The PDK used here is ASAP7 with modified .lib files: the timing, capacitance and power values were changed, while the .lef, .gds and wire RC files are unchanged. All results below are for the modified .lib, and differ from what the original PDK gives.

$ cat config.mk
export PLATFORM = asap7
export DESIGN_NAME = fnd_scan_controller
export DESIGN_NICKNAME = d
export VERILOG_FILES = /design/src/rtl/fnd_scan_controller.sv
export SDC_FILE = /design/constraint.sdc
export NUM_CORES = 1
export LEC_CHECK = 0
export ABC_AREA = 1
export BUFFER_PORTS_ARGS = -buffer_cell BUFx4_ASAP7_75t_R
export CAP_MARGIN = 30
export CORE_MARGIN = 0.75
export CORE_UTILIZATION = 45
export CORNER = TC
export CTS_CLUSTER_SIZE = 12
export DETAILED_ROUTE_END_ITERATION = 8
export HOLD_SLACK_MARGIN = 2.0
export PLACE_DENSITY = 0.74
export SLEW_MARGIN = 20
export SYNTH_ARGS = -nofsm -noshare
export SYNTH_HDL_FRONTEND = slang
export SYNTH_SLANG_ARGS = --single-unit
export TC_NLDM_LIB_FILES = /design/modified/asap7sc7p5t_AO_RVT_TT_nldm_211120.lib /design/modified/asap7sc7p5t_INVBUF_RVT_TT_nldm_220122.lib /design/modified/asap7sc7p5t_OA_RVT_TT_nldm_211120.lib /design/modified/asap7sc7p5t_SIMPLE_RVT_TT_nldm_211120.lib /design/modified/asap7sc7p5t_SEQ_RVT_TT_nldm_220123.lib
export TNS_END_PERCENT = 5
$ cat constraint.sdc
# times in ps, capacitances in fF
create_clock -name i_clk -period 1000 [get_ports i_clk]
set_input_delay 50 -clock i_clk [delete_from_list [all_inputs] [get_ports i_clk]]
set_output_delay 50 -clock i_clk [all_outputs]
set_load 1 [all_outputs]
$ cat src/rtl/fnd_scan_controller.sv
// 4-digit 7-segment scan controller: binary capture, sequential double-dabble BCD, prescaled digit mux.
// Conversion takes 14 cycles after load; segment/common outputs lag digit_sel by one cycle.
module fnd_scan_controller #(
    parameter int SCAN_DIV = 100_000
) (
    input  logic        i_clk,
    input  logic        i_reset,
    input  logic [13:0] i_value,
    input  logic        i_load,
    input  logic        i_blank_lz,
    output logic        o_busy,
    output logic [1:0]  o_digit_sel,
    output logic [3:0]  o_fnd_com,
    output logic [7:0]  o_fnd_font
);

    localparam int PW = (SCAN_DIV > 1) ? $clog2(SCAN_DIV) : 1;

    typedef enum logic {IDLE, CONV} state_t;

    state_t        state;
    logic [15:0]   scratch;
    logic [13:0]   bin;
    logic [3:0]    shift_cnt;
    logic [15:0]   disp;
    logic [PW-1:0] pre;

    logic [15:0]   adj;
    logic [15:0]   shifted;
    logic [3:0]    cur_digit;
    logic [3:0]    nib_zero;
    logic          blank;

    // Add-3 correction on every nibble that would overflow past 9 after the shift.
    always_comb begin
        adj = scratch;
        for (int i = 0; i < 4; i++) begin
            if (scratch[4*i +: 4] >= 4'd5)
                adj[4*i +: 4] = scratch[4*i +: 4] + 4'd3;
        end
        shifted = {adj[14:0], bin[13]};
    end

    always_ff @(posedge i_clk) begin
        if (i_reset) begin
            state     <= IDLE;
            o_busy    <= 1'b0;
            scratch   <= '0;
            bin       <= '0;
            shift_cnt <= '0;
            disp      <= '0;
        end else begin
            case (state)
                IDLE: begin
                    if (i_load) begin
                        bin       <= (i_value > 14'd9999) ? 14'd9999 : i_value;
                        scratch   <= '0;
                        shift_cnt <= 4'd13;
                        state     <= CONV;
                        o_busy    <= 1'b1;
                    end
                end
                CONV: begin
                    scratch <= shifted;
                    bin     <= {bin[12:0], 1'b0};
                    if (shift_cnt == 4'd0) begin
                        // Commit all four digits at once so the display never shows a partial result.
                        disp   <= shifted;
                        state  <= IDLE;
                        o_busy <= 1'b0;
                    end else begin
                        shift_cnt <= shift_cnt - 4'd1;
                    end
                end
                default: begin
                    state  <= IDLE;
                    o_busy <= 1'b0;
                end
            endcase
        end
    end

    always_ff @(posedge i_clk) begin
        if (i_reset) begin
            pre         <= '0;
            o_digit_sel <= 2'd0;
        end else if (pre == PW'(SCAN_DIV - 1)) begin
            pre         <= '0;
            o_digit_sel <= o_digit_sel + 2'd1;
        end else begin
            pre <= pre + 1'b1;
        end
    end

    function automatic logic [7:0] seg_of(input logic [3:0] d);
        case (d)
            4'd0:    seg_of = 8'hC0;
            4'd1:    seg_of = 8'hF9;
            4'd2:    seg_of = 8'hA4;
            4'd3:    seg_of = 8'hB0;
            4'd4:    seg_of = 8'h99;
            4'd5:    seg_of = 8'h92;
            4'd6:    seg_of = 8'h82;
            4'd7:    seg_of = 8'hF8;
            4'd8:    seg_of = 8'h80;
            4'd9:    seg_of = 8'h90;
            default: seg_of = 8'hFF;
        endcase
    endfunction

    always_comb begin
        cur_digit = disp[4*o_digit_sel +: 4];
        for (int i = 0; i < 4; i++)
            nib_zero[i] = (disp[4*i +: 4] == 4'd0);
        // A digit is a leading zero only if it and every more significant digit are zero.
        case (o_digit_sel)
            2'd3:    blank = i_blank_lz & nib_zero[3];
            2'd2:    blank = i_blank_lz & nib_zero[3] & nib_zero[2];
            2'd1:    blank = i_blank_lz & nib_zero[3] & nib_zero[2] & nib_zero[1];
            default: blank = 1'b0;
        endcase
    end

    always_ff @(posedge i_clk) begin
        if (i_reset) begin
            o_fnd_com  <= 4'b1110;
            o_fnd_font <= 8'hC0;
        end else begin
            o_fnd_com  <= ~(4'b0001 << o_digit_sel);
            o_fnd_font <= blank ? 8'hFF : seg_of(cur_digit);
        end
    end

endmodule
$ cat asap7_excerpts/config.mk
# Some lines of asap7/config.mk
# A value set with ?= is a default, which the design's own settings replace.
export DONT_USE_CELLS          = *x1p*_ASAP7* *xp*_ASAP7*
export DONT_USE_CELLS          += SDF* ICG*
export IO_PLACER_H             ?= M4
export IO_PLACER_V             ?= M5
export MIN_ROUTING_LAYER       ?= M2
export MIN_CLK_ROUTING_LAYER   ?= M4
export MAX_ROUTING_LAYER       ?= M7
$ cat asap7_excerpts/tech.lef
# Some lines of asap7/lef/asap7_tech_1x_201209.lef
LAYER M2
  TYPE ROUTING ;
  DIRECTION HORIZONTAL ;
  WIDTH 0.018 ;
  PITCH 0.045 0.036 ;
END M2
LAYER M3
  TYPE ROUTING ;
  DIRECTION VERTICAL ;
  PITCH 0.036 ;
  WIDTH 0.018 ;
END M3
LAYER M4
  TYPE ROUTING ;
  DIRECTION HORIZONTAL ;
  PITCH 0.048 ;
  WIDTH 0.024 ;
END M4
LAYER M5
  TYPE ROUTING ;
  DIRECTION VERTICAL ;
  PITCH 0.048 ;
  WIDTH 0.024 ;
END M5
LAYER M6
  TYPE ROUTING ;
  DIRECTION HORIZONTAL ;
  PITCH 0.064 ;
  WIDTH 0.032 ;
END M6
LAYER M7
  TYPE ROUTING ;
  DIRECTION VERTICAL ;
  PITCH 0.064 ;
  WIDTH 0.032 ;
  TYPE ROUTING ;
  DIRECTION VERTICAL ;
END M7
# Some lines of asap7/lef/asap7sc7p5t_28_R_1x_220121a.lef
SITE asap7sc7p5t
  CLASS CORE ;
  SIZE 0.054 BY 0.270 ;
END asap7sc7p5t
$ cat asap7_excerpts/setRC.tcl
# Some lines of asap7/setRC.tcl
# kohm/um and fF/um, for estimates until the routed wires are extracted.
set_layer_rc -layer M2 -resistance 4.62311E-02 -capacitance 1.84542E-01
set_layer_rc -layer M3 -resistance 3.63251E-02 -capacitance 1.53955E-01
set_layer_rc -layer M4 -resistance 2.03083E-02 -capacitance 1.89434E-01
set_layer_rc -layer M5 -resistance 1.93005E-02 -capacitance 1.71593E-01
set_layer_rc -layer M6 -resistance 1.18619E-02 -capacitance 1.76146E-01
set_layer_rc -layer M7 -resistance 1.25311E-02 -capacitance 1.47030E-01
set_wire_rc -signal -resistance 3.23151E-02 -capacitance 1.73323E-01
set_wire_rc -clock -resistance 5.13971E-02 -capacitance 1.44549E-01
$ cat asap7_excerpts/modified/cells.lib
/* modified .lib: these are not the original PDK's values */
/* An excerpt, not the whole library; the values are the modified ones that the flow read. Cells:
   for some kinds of gate, the type with the most instances after synthesis (run 1). It also covers
   part of the worst setup path after layout (run 1). Some of that path's arcs have their delay
   table, with only the index points near the path's slews and loads. The other tables are samples,
   cut to their first index points. Units and nominal conditions, the same in each file, are given
   once. Everything else is left out. */
/* /design/modified/asap7sc7p5t_AO_RVT_TT_nldm_211120.lib (modified) */
library (asap7sc7p5t_AO_RVT_TT_nldm_211120) {
  delay_model : table_lookup;
  capacitive_load_unit (1,ff);
  leakage_power_unit : "1pW";
  time_unit : "1ps";
  voltage_unit : "1V";
  input_threshold_pct_fall : 50;
  input_threshold_pct_rise : 50;
  nom_voltage : 0.7;
  output_threshold_pct_fall : 50;
  output_threshold_pct_rise : 50;
  slew_lower_threshold_pct_fall : 10;
  slew_lower_threshold_pct_rise : 10;
  slew_upper_threshold_pct_fall : 90;
  slew_upper_threshold_pct_rise : 90;
  lu_table_template (delay_template_7x7_x1) {
    variable_1 : input_net_transition;
    variable_2 : total_output_net_capacitance;
  }
  power_lut_template (power_template_7x7_x1) {
    variable_1 : input_transition_time;
    variable_2 : total_output_net_capacitance;
  }
  cell (AOI21x1_ASAP7_75t_R) {
    area : 0.11664;
    leakage_power () {
      value : 158.699;
    }
    pin (Y) {
      direction : output;
      function : "(!A1 * !B) + (!A2 * !B)";
      max_capacitance : 23.04;
      timing () {
        related_pin : "A2";
        timing_sense : negative_unate;
        timing_type : combinational;
        cell_rise (delay_template_7x7_x1) {
          index_1 ("10, 20, 40");
          index_2 ("0.36, 0.72, 1.44, 2.88, 5.76");
          values ( \
            "15.0014, 17.0883, 21.2984, 29.5421, 45.9803", \
            "18.3296, 20.751, 25.2395, 33.5413, 49.9722", \
            "23.0412, 25.9843, 31.3935, 40.923, 57.8016" \
          );
        }
      }
      internal_power () {
        related_pin : "B";
        when : "(!A1 * !A2)";
        rise_power (power_template_7x7_x1) {
          index_1 ("5, 10, 20");
          index_2 ("0.36, 0.72, 1.44");
          values ( \
            "0.190243, 0.193203, 0.196815", \
            "0.185934, 0.189616, 0.192946", \
            "0.185737, 0.185692, 0.186847" \
          );
        }
      }
    }
    pin (A1) {
      direction : input;
      capacitance : 1.29052;
    }
    pin (A2) {
      direction : input;
      capacitance : 1.11742;
    }
    pin (B) {
      direction : input;
      capacitance : 1.31587;
    }
  }
}
/* /design/modified/asap7sc7p5t_INVBUF_RVT_TT_nldm_220122.lib (modified) */
library (asap7sc7p5t_INVBUF_RVT_TT_nldm_211120) {
  lu_table_template (delay_template_7x7_x1) {
    variable_1 : input_net_transition;
    variable_2 : total_output_net_capacitance;
  }
  cell (BUFx2_ASAP7_75t_R) {
    area : 0.0729;
    leakage_power () {
      value : 162.347;
    }
    pin (Y) {
      direction : output;
      function : "A";
      max_capacitance : 92.16;
      timing () {
        related_pin : "A";
        timing_sense : positive_unate;
        timing_type : combinational;
        cell_rise (delay_template_7x7_x1) {
          index_1 ("5, 10, 20");
          index_2 ("1.44, 2.88");
          values ( \
            "20.9097, 25.0035", \
            "23.1046, 27.1124", \
            "27.0934, 31.1283" \
          );
        }
      }
    }
    pin (A) {
      direction : input;
      capacitance : 0.614421;
    }
  }
  cell (INVx1_ASAP7_75t_R) {
    area : 0.04374;
    leakage_power () {
      value : 66.5064;
    }
    pin (Y) {
      direction : output;
      function : "!A";
      max_capacitance : 46.08;
    }
    pin (A) {
      direction : input;
      capacitance : 0.595131;
    }
  }
  cell (INVx4_ASAP7_75t_R) {
    area : 0.08748;
    pin (Y) {
      direction : output;
      function : "!A";
      max_capacitance : 184.32;
      timing () {
        related_pin : "A";
        timing_sense : negative_unate;
        timing_type : combinational;
        cell_fall (delay_template_7x7_x1) {
          index_1 ("160, 320");
          index_2 ("5.76, 11.52");
          values ( \
            "37.216, 53.6357", \
            "48.2032, 71.0037" \
          );
        }
      }
    }
    pin (A) {
      direction : input;
      capacitance : 2.24299;
    }
  }
}
/* /design/modified/asap7sc7p5t_OA_RVT_TT_nldm_211120.lib (modified) */
library (asap7sc7p5t_OA_RVT_TT_nldm_211120) {
  lu_table_template (delay_template_7x7_x1) {
    variable_1 : input_net_transition;
    variable_2 : total_output_net_capacitance;
  }
  cell (OAI21x1_ASAP7_75t_R) {
    area : 0.11664;
    leakage_power () {
      value : 204.524;
    }
    pin (Y) {
      direction : output;
      function : "(!A1 * !A2) + (!B)";
      max_capacitance : 46.08;
      timing () {
        related_pin : "A1";
        timing_sense : negative_unate;
        timing_type : combinational;
        cell_rise (delay_template_7x7_x1) {
          index_1 ("5, 10, 20");
          index_2 ("0.72, 1.44, 2.88");
          values ( \
            "16.4272, 20.9584, 29.9511", \
            "18.8393, 23.4159, 32.4654", \
            "23.8424, 28.6566, 37.7375" \
          );
        }
      }
    }
    pin (A1) {
      direction : input;
      capacitance : 1.346;
    }
    pin (A2) {
      direction : input;
      capacitance : 1.15252;
    }
    pin (B) {
      direction : input;
      capacitance : 1.51333;
    }
  }
}
/* /design/modified/asap7sc7p5t_SIMPLE_RVT_TT_nldm_211120.lib (modified) */
library (asap7sc7p5t_SIMPLE_RVT_TT_nldm_211120) {
  lu_table_template (delay_template_7x7_x1) {
    variable_1 : input_net_transition;
    variable_2 : total_output_net_capacitance;
  }
  power_lut_template (power_template_7x7_x1) {
    variable_1 : input_transition_time;
    variable_2 : total_output_net_capacitance;
  }
  cell (AND2x2_ASAP7_75t_R) {
    area : 0.08748;
    leakage_power () {
      value : 190.228;
    }
    pin (Y) {
      direction : output;
      function : "(A * B)";
      max_capacitance : 92.16;
      timing () {
        related_pin : "A";
        timing_sense : positive_unate;
        timing_type : combinational;
        cell_rise (delay_template_7x7_x1) {
          index_1 ("5, 10, 20");
          index_2 ("1.44, 2.88, 5.76");
          values ( \
            "30.4135, 36.0217, 45.7655", \
            "32.3093, 37.9006, 47.6819", \
            "35.9225, 41.5042, 51.2605" \
          );
        }
      }
    }
    pin (A) {
      direction : input;
      capacitance : 0.546158;
    }
    pin (B) {
      direction : input;
      capacitance : 0.594744;
    }
  }
  cell (NAND2x1_ASAP7_75t_R) {
    area : 0.08748;
    leakage_power () {
      value : 109.483;
    }
    pin (Y) {
      direction : output;
      function : "(!A) + (!B)";
      max_capacitance : 46.08;
      timing () {
        related_pin : "B";
        timing_sense : negative_unate;
        timing_type : combinational;
        cell_rise (delay_template_7x7_x1) {
          index_1 ("40, 80");
          index_2 ("0.72, 1.44");
          values ( \
            "29.1525, 36.9202", \
            "39.6104, 50.3423" \
          );
        }
      }
    }
    pin (A) {
      direction : input;
      capacitance : 1.16842;
    }
    pin (B) {
      direction : input;
      capacitance : 1.16859;
    }
  }
  cell (NOR2x1_ASAP7_75t_R) {
    area : 0.08748;
    leakage_power () {
      value : 60.7265;
    }
    pin (Y) {
      direction : output;
      function : "(!A * !B)";
      max_capacitance : 46.08;
      timing () {
        related_pin : "A";
        timing_sense : negative_unate;
        timing_type : combinational;
        cell_fall (delay_template_7x7_x1) {
          index_1 ("40, 80");
          index_2 ("1.44, 2.88, 5.76");
          values ( \
            "35.8435, 45.746, 61.5889", \
            "47.9359, 61.6114, 82.8578" \
          );
        }
      }
    }
    pin (A) {
      direction : input;
      capacitance : 1.23167;
    }
    pin (B) {
      direction : input;
      capacitance : 1.25113;
    }
  }
  cell (OR2x2_ASAP7_75t_R) {
    area : 0.08748;
    pin (Y) {
      direction : output;
      function : "(A) + (B)";
      max_capacitance : 92.16;
      timing () {
        related_pin : "B";
        timing_sense : positive_unate;
        timing_type : combinational;
        cell_fall (delay_template_7x7_x1) {
          index_1 ("20, 40, 80, 160");
          index_2 ("1.44, 2.88");
          values ( \
            "28.961, 32.5909", \
            "35.2621, 38.9464", \
            "44.1543, 48.0032", \
            "56.2895, 60.4599" \
          );
        }
      }
    }
    pin (A) {
      direction : input;
      capacitance : 0.592859;
    }
    pin (B) {
      direction : input;
      capacitance : 0.609294;
    }
  }
  cell (OR3x1_ASAP7_75t_R) {
    area : 0.08748;
    leakage_power () {
      value : 104.714;
    }
    pin (Y) {
      direction : output;
      function : "(A) + (B) + (C)";
      max_capacitance : 46.08;
      internal_power () {
        related_pin : "C";
        rise_power (power_template_7x7_x1) {
          index_1 ("5, 10, 20");
          index_2 ("0.72, 1.44, 2.88");
          values ( \
            "0.0734148, 0.0764864, 0.0791365", \
            "0.070708, 0.0737225, 0.0768535", \
            "0.0678906, 0.0702477, 0.0728237" \
          );
        }
      }
    }
    pin (A) {
      direction : input;
      capacitance : 0.692066;
    }
    pin (B) {
      direction : input;
      capacitance : 0.647083;
    }
    pin (C) {
      direction : input;
      capacitance : 0.647417;
    }
  }
  cell (TIEHIx1_ASAP7_75t_R) {
    area : 0.04374;
    leakage_power () {
      value : 1.12235;
    }
    pin (H) {
      direction : output;
      function : "1";
    }
  }
  cell (XOR2x2_ASAP7_75t_R) {
    area : 0.16038;
    leakage_power () {
      value : 339.799;
    }
    pin (Y) {
      direction : output;
      function : "(A * !B) + (!A * B)";
      max_capacitance : 92.16;
      timing () {
        related_pin : "A";
        timing_sense : positive_unate;
        timing_type : combinational;
        when : "!B";
        cell_rise (delay_template_7x7_x1) {
          index_1 ("5, 10, 20");
          index_2 ("1.44, 2.88, 5.76");
          values ( \
            "34.268, 40.0797, 50.04", \
            "36.0626, 41.8703, 51.8304", \
            "39.39, 45.1706, 55.0961" \
          );
        }
      }
    }
    pin (A) {
      direction : input;
      capacitance : 0.782711;
    }
    pin (B) {
      direction : input;
      capacitance : 0.826226;
    }
  }
}
/* /design/modified/asap7sc7p5t_SEQ_RVT_TT_nldm_220123.lib (modified) */
library (asap7sc7p5t_SEQ_RVT_TT_nldm_220123) {
  lu_table_template (delay_template_7x7) {
    variable_1 : input_net_transition;
    variable_2 : total_output_net_capacitance;
  }
  power_lut_template (passive_power_template_7x1) {
    variable_1 : input_transition_time;
  }
  cell (DFFHQNx1_ASAP7_75t_R) {
    area : 0.2916;
    leakage_power () {
      value : 163.113;
    }
    pin (QN) {
      direction : output;
      function : "IQN";
      max_capacitance : 46.08;
      timing () {
        related_pin : "CLK";
        timing_sense : non_unate;
        timing_type : rising_edge;
        cell_rise (delay_template_7x7) {
          index_1 ("20, 40");
          index_2 ("11.52, 23.04, 46.08");
          values ( \
            "106.709, 154.644, 249.959", \
            "112.398, 160.316, 255.635" \
          );
        }
      }
    }
    pin (CLK) {
      direction : input;
      capacitance : 0.417768;
      internal_power () {
        when : "(!D * !QN)";
        fall_power (passive_power_template_7x1) {
          index_1 ("5, 10");
          values ( \
            "0.372994, 0.370763" \
          );
        }
      }
    }
    pin (D) {
      direction : input;
      capacitance : 0.491763;
    }
    ff (IQN,IQNN) {
      clocked_on : "CLK";
      next_state : "!D";
    }
  }
}
# results with the modified .lib
Cells and area after synthesis (run 1), for the excerpt's cell types
{"lib_cell": "DFFHQNx1", "count": 82, "area_um2": 23.911}
{"lib_cell": "INVx1", "count": 80, "area_um2": 3.499}
{"lib_cell": "AOI21x1", "count": 47, "area_um2": 5.482}
{"lib_cell": "OR3x1", "count": 43, "area_um2": 3.762}
{"lib_cell": "NAND2x1", "count": 29, "area_um2": 2.537}
{"lib_cell": "OR2x2", "count": 23, "area_um2": 2.012}
{"lib_cell": "NOR2x1", "count": 20, "area_um2": 1.750}
{"lib_cell": "AND2x2", "count": 19, "area_um2": 1.662}
{"lib_cell": "BUFx2", "count": 19, "area_um2": 1.385}
{"lib_cell": "OAI21x1", "count": 16, "area_um2": 1.866}
{"lib_cell": "XOR2x2", "count": 11, "area_um2": 1.764}
{"lib_cell": "INVx4", "count": 1, "area_um2": 0.087}
{"lib_cell": "TIEHIx1", "count": 1, "area_um2": 0.044}
{"lib_cell": "other types (21)", "count": 101, "area_um2": 11.460}
{"lib_cell": "all cells", "count": 492, "area_um2": 61.221}

Worst setup path after layout (run 1), arc by arc
Loads are pin plus wire capacitance. Wire resistance can move a delay away from a plain table lookup.
{"block": "layout_path_start", "path_type": "register to register", "launch_clk_at_ps": 78.3}
{"lib_cell": "DFFHQNx1", "pins": "CLK -> QN", "edge_in_out": "rise -> rise", "wire_delay_in_ps": 0.0, "input_transition_ps": 27.7, "fanout": 17, "load_cap_fF": 16.73, "cell_delay_ps": 128.8, "t_out_ps": 207.1}
{"lib_cell": "INVx4", "pins": "A -> Y", "edge_in_out": "rise -> fall", "wire_delay_in_ps": 1.9, "input_transition_ps": 169.9, "fanout": 10, "load_cap_fF": 8.07, "cell_delay_ps": 44.2, "t_out_ps": 253.2}
{"lib_cell": "OR2x2", "pins": "B -> Y", "edge_in_out": "fall -> fall", "wire_delay_in_ps": 1.1, "input_transition_ps": 58.2, "fanout": 1, "load_cap_fF": 1.17, "cell_delay_ps": 38.6, "t_out_ps": 292.8}
{"lib_cell": "AOI21x1", "pins": "A2 -> Y", "edge_in_out": "fall -> rise", "wire_delay_in_ps": 0.0, "input_transition_ps": 12.3, "fanout": 2, "load_cap_fF": 1.86, "cell_delay_ps": 24.6, "t_out_ps": 317.5}
{"lib_cell": "NOR2x1", "pins": "A -> Y", "edge_in_out": "rise -> fall", "wire_delay_in_ps": 0.1, "input_transition_ps": 63.2, "fanout": 5, "load_cap_fF": 4.53, "cell_delay_ps": 65.6, "t_out_ps": 383.2}
{"lib_cell": "NAND2x1", "pins": "B -> Y", "edge_in_out": "fall -> rise", "wire_delay_in_ps": 0.3, "input_transition_ps": 77.0, "fanout": 1, "load_cap_fF": 1.16, "cell_delay_ps": 45.3, "t_out_ps": 428.8}
{"lib_cell": "AOI21x1", "pins": "A2 -> Y", "edge_in_out": "rise -> fall", "wire_delay_in_ps": 0.1, "input_transition_ps": 48.5, "fanout": 2, "load_cap_fF": 1.30, "cell_delay_ps": 25.3, "t_out_ps": 454.2}
{"lib_cell": "OR2x2", "pins": "B -> Y", "edge_in_out": "fall -> fall", "wire_delay_in_ps": 0.0, "input_transition_ps": 33.9, "fanout": 1, "load_cap_fF": 1.20, "cell_delay_ps": 32.7, "t_out_ps": 486.9}
{"lib_cell": "AOI21x1", "pins": "A2 -> Y", "edge_in_out": "fall -> rise", "wire_delay_in_ps": 0.1, "input_transition_ps": 11.4, "fanout": 1, "load_cap_fF": 0.55, "cell_delay_ps": 16.6, "t_out_ps": 503.6}
{"block": "layout_capture", "arrival_ps": 503.6, "t_required_ps": 1060.0, "setup_slack_ps": 556.4}

# results with the modified .lib
==> results of run 1 <==
-- per-stage QoR --
step                instance area, sq um  utilization (%)  instances
global placement                    65.1             49.4        585
CTS                                 66.8             50.8        601
global route                        67.1             51.0        603
detailed placement                  65.1             49.4        585
floorplan                           61.2                -        492
finish                              67.1             51.0        603
-- flip-flops by register name (all words and copies together), names as in the netlist --
signal and cells:
pre 17, disp 16, scratch 16, bin 14
o_fnd_font 7, o_fnd_com 4, shift_cnt 4, o_digit_sel 2
o_busy 1, state 1
-- power breakdown --
group | total (mW) | switching (mW) | internal [mW]
clock network | 0.0537 | 0.0322 | 0.0215
registers | 0.0665 | 0.00183 | 0.0647
logic | 0.0185 | 0.0121 | 0.00631
-- routing by layer --
| layer | share of wire, % | GRT usage [%] | routed length [um] |
|---|---|---|---|
| M4 | 4.8 | 1.23 | 43 |
| M5 | 2.7 | 2.46 | 24 |
| M7 | 0 | 0 | 0 |
| M2 | 42 | 14.8 | 376 |
| M3 | 51 | 14.0 | 460 |
| M6 | 0 | 0 | 0 |
-- critical path, cell delays in order, from the launching register on --
cell      delay (ps)
DFFHQNx1         129
INVx4             44
OR2x2             39
AOI21x1           25
NOR2x1            66
NAND2x1           45
AOI21x1           25
OR2x2             33
AOI21x1           17
-- kinds of logic (layout without fill, tap and decap cells) --
group,Yosys count,count (layout)
AOI/OAI and AO/OA,126,126
xor gates and xnor gates,13,13
buffers and inverters,107,134
DFF,82,82
other,1,1
and+or+nand+nor,163,163
-- path summary, 6_finish.rpt --
check	slack (ps)	cells past startpoint	end	startpoint
worst max-delay path	556	8	o_fnd_font[3]$_SDFF_PP0_	o_digit_sel[0]$_SDFFE_PP0P_
worst min-delay path	14	3	bin[11]$_SDFFE_PP0P_	i_value[13]
worst max register to register	556	8	o_fnd_font[3]$_SDFF_PP0_	o_digit_sel[0]$_SDFFE_PP0P_
worst min register to register	65	1	disp[1]$_SDFFE_PP0P_	disp[1]$_SDFFE_PP0P_
-- layout by cell type, fill, tap and decap left out, types with 14 or more instances in the layout --
| cell | instances |
|---|---|
| OAI21x1 | 16 |
| BUFx4 | 40 |
| OR3x1 | 43 |
| AOI21x1 | 47 |
| INVx1 | 81 |
| NOR2x1 | 20 |
| AO22x1 | 14 |
| AND2x2 | 19 |
| NAND2x1 | 29 |
| OR2x2 | 23 |
| AO21x1 | 17 |
| DFFHQNx1 | 82 |
-- cell type report --
class,count,area share (%)
Clock buffer,11,2.02
Clock inverter,5,0.587
Tie cell,1,0.0652
Tap cell,84,3.65
Inverter,83,5.59
Multi-Input combinational cell,302,47.1
Sequential cell,82,35.6
Timing Repair Buffer,35,5.37
==> results.md, run 1 <==
- Mapped Nets: 510
- Skew-Pair Late Insertion Delay: 80 ps
- Remaining global-route overflow: 0
- Commonest cells in the synthesized netlist: 82 x DFFHQNx1, 80 x INVx1, 47 x AOI21x1
- Endpoints failing setup: 0
- Die width: 13.2 um
- Rows: 42
- Footprint of the multi-input gates: 31.6 sq um
- Layout area overhead: 9.57%
- WP data required: 1060 ps
- Post-synthesis compound-gate area fraction: 24.0%
- Hold Buf Count CTS: 0
- Crit path DAT: 504 ps
- First-pass GRT wire length: 1.57 mm
- Pwr Total: 139 uW
- PD cells: 2070 nW/um^2
- Sequential share of the synthesized area: 39.1%
- DRT iter0 DRCs: 84
- Library cells used by synthesis: 34
- Hold WC Path Type: in2reg
- N_diodes: 0
- Via/cell ratio: 6.37
- WL/cell: 1.50 um
- Post-detail-place hpwl: 679 um
- Synth async-reset ratio: 0%
- Hold Slack: 14.3 ps
- Slew Limit Headroom: 46.8%
- Max_cap viols: 0
- Vias in the first global route: 3731
- Setup bufs post-CTS: 0
- Register area: 23.9 sq um
- Clock period minus worst slack: 444 ps
- Largest net degree at the start of global routing: 40
- Final nets: 532
- Simple-Gate Fraction of Synth Area: 24.2%
- RSZ-0062 raised after global routing: no
- Post-synth top area share: 39.1%
- DP Worst Slack: 502 ps
- Core Area: 132 sq um
- Actual slew at the worst max-slew pin: 170 ps
- GPL Wtd Cong: 0.551
- Slew Viols, Final: 0
- Post-synthesis adder-cell area fraction: 0%
- Ys Warns: 1
- CTS resizes: 0
- CTS tree: done
- GRT Util Overall: 6.70%
- H-tree levels: 3
- Initial core utilization: 46.5%
- DRC viols: 0
- Layout cell share with drive strength beyond 1: 26.8%
- Final Hold Fails: 0
- Final worst slack: 556 ps
- I/O Pins: 33
- CP Launch Type: register
- Filler instances: 647
- Clk_skew: 5.80 ps
- Fmax: 2250 MHz
- Routed Antenna Nets: 0
- Period utilization: 44.4%
- Xor/xnor share of the synthesized area: 3.41%
- Area contributors post-synth: DFFHQNx1 39%, AOI21x1 9.0%, OR3x1 6.1%
- Vias: 3844
- Die ar.: 173 sq um
- Syn avg cell area: 0.124 sq um
- Critical path class: reg2reg
- PortBufs: 31
- Ys flop type: DFFHQNx1
- Largest family of logic cells by synthesized area: simple AND/OR/NAND/NOR gates
- Clock buffer depth: 2
- Crit end category: register
- Pre-Repair DR Iteration Count: 2
- Cell taking the most area after synthesis: DFFHQNx1
- Status: finished, final reports clean
- Register bit total from synthesis: 82
- Synthesized area: 61.2 sq um
- Worst VDD drop: 883 uV
- Clock-pin slew on the worst setup and hold paths: 31 ps
- Setup TNS Final: 0 ps
- Clock sink count: 82
- Post-synthesis cell count: 492
- Die Y: 13.2 um
- Num CTS Buffers: 9
- Most frequent cell after synthesis: DFFHQNx1
- Max FO, Critical Path: 17
- Clk Tree Root Cell: BUFx4
- Leakage: 68.4 nW
- Final wirelength: 905 um
Power figures use the tool's default switching activity.
==> inputs of run 2 (changes only) <==
--- a/config.mk
+++ b/config.mk
@@ -5,7 +5,7 @@
 export SDC_FILE = /design/constraint.sdc
 export NUM_CORES = 1
 export LEC_CHECK = 0
-export ABC_AREA = 1
+export ABC_AREA = 0
 export BUFFER_PORTS_ARGS = -buffer_cell BUFx4_ASAP7_75t_R
 export CAP_MARGIN = 30
 export CORE_MARGIN = 0.75
==> constraint.sdc (replaced) <==
# times in ps, capacitances in fF
create_clock -name i_clk -period 415 [get_ports i_clk]
set_input_delay 20.75 -clock i_clk [delete_from_list [all_inputs] [get_ports i_clk]]
set_output_delay 20.75 -clock i_clk [all_outputs]
set_load 1 [all_outputs]
# results with the modified .lib
==> run 2 against run 1 <==
Against the previous run: sequential power rose to 2.6 times the previous value; sequential share of layout area shrank 0.69 points; sequential cell count did not move; critical path depth shrank 2; total power increased to 2.7 times the previous value; clock power grew 130%; clock skew shrank 0.24 ps; count of clock-buffer cells in the layout did not move; first-iteration DRC count increased by 99%; non-clock buffer count increased by 12.
==> results.md, run 2 <==
- Status: finished, final reports clean
- Hold WC Path Type: in2reg
- Mapped Nets: 490
- Hold Buf Count CTS: 0
- Rows: 43
- RSZ-0062 raised after global routing: no
- Crit path DAT: 481 ps
- Initial core utilization: 45.6%
- First-pass GRT wire length: 1.66 mm
- Register bit total from synthesis: 82
- Max FO, Critical Path: 13
- Layout area overhead: 10.4%
- Cell taking the most area after synthesis: DFFHQNx1
- Clock sink count: 82
- Ys flop type: DFFHQNx1
- Most frequent cells in the layout: 80 x DFFHQNx1, 43 x NAND2x1, 42 x INVx1
- Skew-Pair Late Insertion Delay: 83 ps
- Sequential share of the synthesized area: 38.5%
- Post-route cell area: 68.5 sq um
- PortBufs: 31
- Clock-pin slew on the worst setup and hold paths: 31 ps
- Setup TNS Final: 0 ps
- Core Area: 136 sq um
- N_diodes: 0
- Endpoints failing setup: 0
- Most flop-heavy register: pre
- Routed Antenna Nets: 0
- M2 Wirelength: 413 um
- I/O Pins: 33
- Logic pwr share: 20.1%
- Num CTS Buffers: 9
- CP delay by family, top: compound AO/OA/AOI/OAI gates
- Placed instance area: 66.7 sq um
- Worst VDD drop: 1600 uV
- Xor/xnor share of the synthesized area: 2.07%
- Sequential Power Share: 46.2%
- Synth async-reset ratio: 0%
- Period utilization: 96.3%
- Vias: 4095
- Largest net degree at the start of global routing: 43
- Die Y: 13.2 um
- Remaining global-route overflow: 0
- Commonest cells in the synthesized netlist: 82 x DFFHQNx1, 43 x INVx1, 43 x NAND2x1
- Worst-path cell chain: BUFx6f, AND2x2, AO211x2, OA211x2, AND5x1, AO221x2
- Most frequent cell after synthesis: DFFHQNx1
- Ys Warns: 1
- CTS tree: done
- Post-synth top area share: 38.5%
- Max_cap viols: 0
- Post-detail-place hpwl: 691 um
- DRT iter0 DRCs: 167
- Synthesized area: 62.1 sq um
- Vias in the first global route: 3788
- Area contributors post-synth: DFFHQNx1 39%, OA211x2 6.8%, OA21x2 6.7%
- Clk Tree Root Cell: BUFx4
- Slew Viols, Final: 0
- Die ar.: 175 sq um
- Largest family of logic cells by synthesized area: compound AO/OA/AOI/OAI gates
- Via/cell ratio: 6.93
- GRT Util Overall: 7.16%
- Switch share: 36.0%
- Commonest non-fill, non-tap cell in the layout: DFFHQNx1
- Slew Limit Headroom: 52.8%
- Clock Power Share: 33.7%
- Final Hold Fails: 0
- Leakage: 72.8 nW
- Clock buffer depth: 2
- NetSw: 134 uW
- Crit end category: register
- Die width: 13.2 um
- Crit-path max cell delay: 83 ps
- H-tree levels: 3
- Final wirelength: 982 um
- Actual slew at the worst max-slew pin: 151 ps
- Pre-Repair DR Iteration Count: 4
- M4 Wirelength: 57 um
- Critical path class: reg2reg
- Final nets: 518
- CP Launch Type: register
- Library cells used by synthesis: 38
- Largest regs: pre (17), disp (16), scratch (16)
- PD cells: 5460 nW/um^2
- Clock period minus worst slack: 400 ps
- CP bufs+invs: 1
- DRC viols: 0
- Fmax: 2500 MHz
- WL M3: 491 um
- GPL Wtd Cong: 0.519
- Layout cell share with drive strength beyond 1: 37.2%
- WP data required: 496 ps
- Power Internal: 239 uW
- Pwr Total: 374 uW
- Max reg flops: 17
- Post-synthesis cell count: 472
- Simple-Gate Fraction of Synth Area: 23.8%
- Post-synthesis compound-gate area fraction: 28.3%
- Post-synthesis adder-cell area fraction: 0%
- Clk_skew: 5.56 ps
- WL/cell: 1.66 um
- Syn avg cell area: 0.131 sq um
- Slowest stage cell, crit path: OA211x2
## run 2: cell types whose count changed after synthesis, sizes merged, moves of 12 or more
cell / before / now
OA21: 12 / 41
AO22: 14 / 0
AND3: 7 / 23
OR2: 23 / 5
OA211: 1 / 36
AOI211: 0 / 12
AOI21: 47 / 5
INV: 83 / 45
NAND2: 30 / 43
## run 2: final timing paths
check | from | to | slack (ps) | depth (start not counted)
setup / recovery | o_digit_sel[0]$_SDFFE_PP0P_ | o_fnd_font[3]$_SDFF_PP0_ | 15 | 6
hold / removal | i_value[6] | bin[6]$_SDFFE_PP0P_ | 10 | 3
setup reg to reg | o_digit_sel[0]$_SDFFE_PP0P_ | o_fnd_font[3]$_SDFF_PP0_ | 15 | 6
hold reg to reg | bin[11]$_SDFFE_PP0P_ | bin[12]$_SDFFE_PP0P_ | 69 | 1
## run 2: through the flow
stage / instances / utilization, % / setup slack (ps) / hold WS, ps
2_1_floorplan: 472 / - / 5.47 / 65.5
3_5_place_dp: 574 / 49.0 / 2.35 / 69.5
6_report: 591 / 50.3 / 15.4 / 9.54
3_3_place_gp: 574 / 49.0 / 5.93 / 69.4
5_1_grt: 591 / 50.3 / 2.97 / 3.04
4_1_cts: 590 / 50.2 / 2.20 / 7.13
## run 2: what timing repair did
item / 4_1_cts / 5_1_grt
setup buffers: 0 / 1
gates resized for setup: 0 / 3
pin swaps: 1 / 1
endpoints found under the setup margin: 1 / 2
gates cloned: 0 / 0
## run 2: worst register-to-register path, stage delays in order, from the launching register on
cell,delay [ps]
DFFHQNx1,74
BUFx6f,42
AND2x2,46
AO211x2,47
OA211x2,83
AND5x1,55
AO221x2,53
## run 2: power by group through the flow
stage / sequential [mW] / combinational (mW) / clock, mW
after floorplan: 0.178 / 0.0631 / 0
after global placement: 0.179 / 0.0745 / 0
after detailed placement: 0.179 / 0.0750 / 0
after CTS: 0.173 / 0.0752 / 0.128
after global routing: 0.174 / 0.0792 / 0.136
final: 0.173 / 0.0752 / 0.126
## run 2: kinds of logic (layout without fill, tap and decap cells)
family	count (synthesis)	in the layout
flip-flops	82	82
buffers and inverters	75	108
AO/OA/AOI/OAI	143	143
other	1	1
XOR/XNOR	8	8
AND/OR/NAND/NOR	163	163
## run 2: layer usage
| metal | track usage (%) | vias to the layer above | part of all wire [%] |
|---|---|---|---|
| M7 | 0 | - | 0 |
| M6 | 0 | 0 | 0 |
| M5 | 2.37 | 0 | 1.9 |
| M4 | 2.13 | 23 | 5.8 |
| M3 | 14.2 | 142 | 50 |
| M2 | 16.3 | 2214 | 42 |
| M1 | - | 1716 | - |
## run 2: final cells by class
type / count / area (sq um)
multi-input cells: 314 / 33.6
inverters: 45 / 2.03
tie cells: 1 / 0.0437
flip-flops and latches: 82 / 23.9
well taps: 86 / 2.51
repair buffers: 47 / 4.74
fillers: 681 / 67.6
clock buffers: 11 / 1.15
clock inverters: 5 / 0.496
==> inputs of run 3 (changes only) <==
--- a/config.mk
+++ b/config.mk
@@ -13,6 +13,7 @@
 export CORNER = TC
 export CTS_CLUSTER_SIZE = 12
 export DETAILED_ROUTE_END_ITERATION = 8
+export GPL_TIMING_DRIVEN = 0
 export HOLD_SLACK_MARGIN = 2.0
 export PLACE_DENSITY = 0.74
 export SLEW_MARGIN = 20
# results with the modified .lib
==> run 3 against run 2 <==
Against the previous run: global-route usage increased by 0.63 points; non-clock buffer count grew 18; register-to-register slack worse by 10 ps; routed wire length up 9.2%; critical path type unchanged; die area is the same; worst hold slack improved by 2.7 ps; critical path depth unchanged; maximum frequency fell by 2.5%; worst setup slack got worse by 10 ps; largest cell class unchanged.
==> results.md, run 3 (synthesis results as in run 2) <==
- Status: finished, final reports clean
- PortBufs: 31
- Layout area overhead: 12.2%
- Die ar.: 175 sq um
- Slowest stage cell, crit path: DFFHQNx2
- DP Worst Slack: -16.7 ps
- R2R depth: 6
- Hold Buf Count CTS: 0
- Crit path DAT: 477 ps
- Cell Count, Final, Fillers Out: 608
- Clock-pin slew on the worst setup and hold paths: 28 ps
- Leakage: 74.4 nW
- Endpoints failing setup: 0
- Largest net degree at the start of global routing: 13
- Fmax: 2440 MHz
- Most flop-heavy register: pre
- Placed Cells: 589
- Worst-path cell chain: BUFx12f, AND2x4, AOI211x1, OA211x2, AND5x1, AO221x2
- Slew Limit Headroom: 69.3%
- First-pass GRT wire length: 1.80 mm
- Core Area: 136 sq um
- Worst VDD drop: 1610 uV
- Max FO, Critical Path: 7
- Actual slew at the worst max-slew pin: 98.3 ps
- GRT Util Overall: 7.80%
- Final nets: 536
- WL/cell: 1.76 um
- PD cells: 5250 nW/um^2
- CP bufs+invs: 1
- CP delay by family, top: compound AO/OA/AOI/OAI gates
- CTS tree: done
- Max_cap viols: 0
- Post-Route Utilization: 51.2%
- I/O Pins: 33
- Via/cell ratio: 7.01
- DRC viols: 0
- Largest regs: pre (17), disp (16), scratch (16)
- WP data required: 482 ps
- Final worst slack: 5.29 ps
- Pwr Total: 365 uW
- Crit-path max cell delay: 89 ps
- GPL Wtd Cong: 0.550
- Period utilization: 98.7%
- Clock period minus worst slack: 410 ps
- Hold WC Path Type: in2reg
- Routed Antenna Nets: 0
- Num CTS Buffers: 9
- N_diodes: 0
- Reg2Reg Setup Slack: 5 ps
- Commonest non-fill, non-tap cell in the layout: DFFHQNx1
- Remaining global-route overflow: 0
- Rows: 43
- Final Hold Fails: 0
- Clock sink count: 82
- Most frequent cells in the layout: 81 x DFFHQNx1, 45 x INVx1, 42 x NAND2x1
- Post-detail-place hpwl: 805 um
- Slew Viols, Final: 0
- Clk Tree Root Cell: BUFx4
- Hold path startpoint: i_value[5]
- Worst Hold Path Cells: 3
- Worst R2R End: o_fnd_font[3]$_SDFF_PP0_
- H-tree levels: 3
- Final wirelength: 1.07 mm
- Vias: 4261
- Vias in the first global route: 3990
- Die Y: 13.2 um
- Pre-Repair DR Iteration Count: 6
- Clock buffer depth: 2
- Initial core utilization: 45.6%
- Critical path class: reg2reg
- RSZ-0062 raised after global routing: yes
- Crit end category: register
- CP Launch Type: register
- Layout cell share with drive strength beyond 1: 38.7%
- DRT iter0 DRCs: 59
- Die width: 13.2 um
- Skew-Pair Late Insertion Delay: 81 ps
- Reg-to-Reg Start: o_digit_sel[0]$_SDFFE_PP0P_
- Hold EP: bin[5]$_SDFFE_PP0P_
- Clk_skew: 5.28 ps
- Max reg flops: 17
-- run 3: repair_timing --
item	in CTS	in global routing
setup endpoints to repair	1	10
setup buffers	2	2
pin swaps	2	2
gates resized for setup	1	1
-- run 3: area by class of cell --
type | instances | area, sq um
Fill cell | 705 | 66.4
Multi-Input combinational cell | 314 | 33.6
Sequential cell | 82 | 23.9
Timing Repair Buffer | 35 | 3.57
Buffer | 30 | 2.51
Tap cell | 86 | 2.51
Inverter | 45 | 2.01
Clock buffer | 12 | 1.27
Clock inverter | 3 | 0.160
Tie cell | 1 | 0.0437
-- run 3: worst max path at each step --
stage	from	endpoint	slack, ps	cells past startpoint
after global placement	o_digit_sel[0]$_SDFFE_PP0P_	o_fnd_font[3]$_SDFF_PP0_	-13	6
final	o_digit_sel[0]$_SDFFE_PP0P_	o_fnd_font[3]$_SDFF_PP0_	5	6
after global routing	o_digit_sel[0]$_SDFFE_PP0P_	o_fnd_font[3]$_SDFF_PP0_	-4	6
after detailed placement	o_digit_sel[0]$_SDFFE_PP0P_	o_fnd_font[3]$_SDFF_PP0_	-17	6
after CTS	o_digit_sel[0]$_SDFFE_PP0P_	o_fnd_font[3]$_SDFF_PP0_	0.4	6
after floorplan	o_digit_sel[0]$_SDFFE_PP0P_	o_fnd_font[3]$_SDFF_PP0_	5	6
-- run 3: layer usage --
metal / up-vias / global-route usage (%) / routed length [um]
M7: - / 0 / 0
M3: 158 / 16.6 / 559
M2: 2329 / 16.5 / 429
M4: 23 / 2.87 / 64
M5: 0 / 1.87 / 18
M6: 0 / 0 / 0
M1: 1751 / - / -
-- run 3: worst reg2reg max path, delay by kind of cell (launching register included) --
kind	cells	stage delay [ps]
AO/OA/AOI/OAI	3	165
flip-flops	1	89
buffers and inverters	1	37
AND/OR/NAND/NOR	2	104
-- run 3: per-stage QoR --
stage / hold slack [ps] / TNS, ps / instance area, sq um
5_1_grt: 7.73 / -7.79 / 69.6
3_3_place_gp: 71.0 / -12.9 / 67.7
2_1_floorplan: 65.5 / 0 / 62.1
6_report: 12.2 / 0 / 69.6
3_5_place_dp: 70.6 / -16.7 / 67.7
4_1_cts: 10.1 / 0 / 69.4
-- run 3: power breakdown --
part	total (mW)	internal [mW]	switching (mW)
clock	0.114	0.0435	0.0703
sequential	0.173	0.162	0.0106
combinational	0.0787	0.0358	0.0429
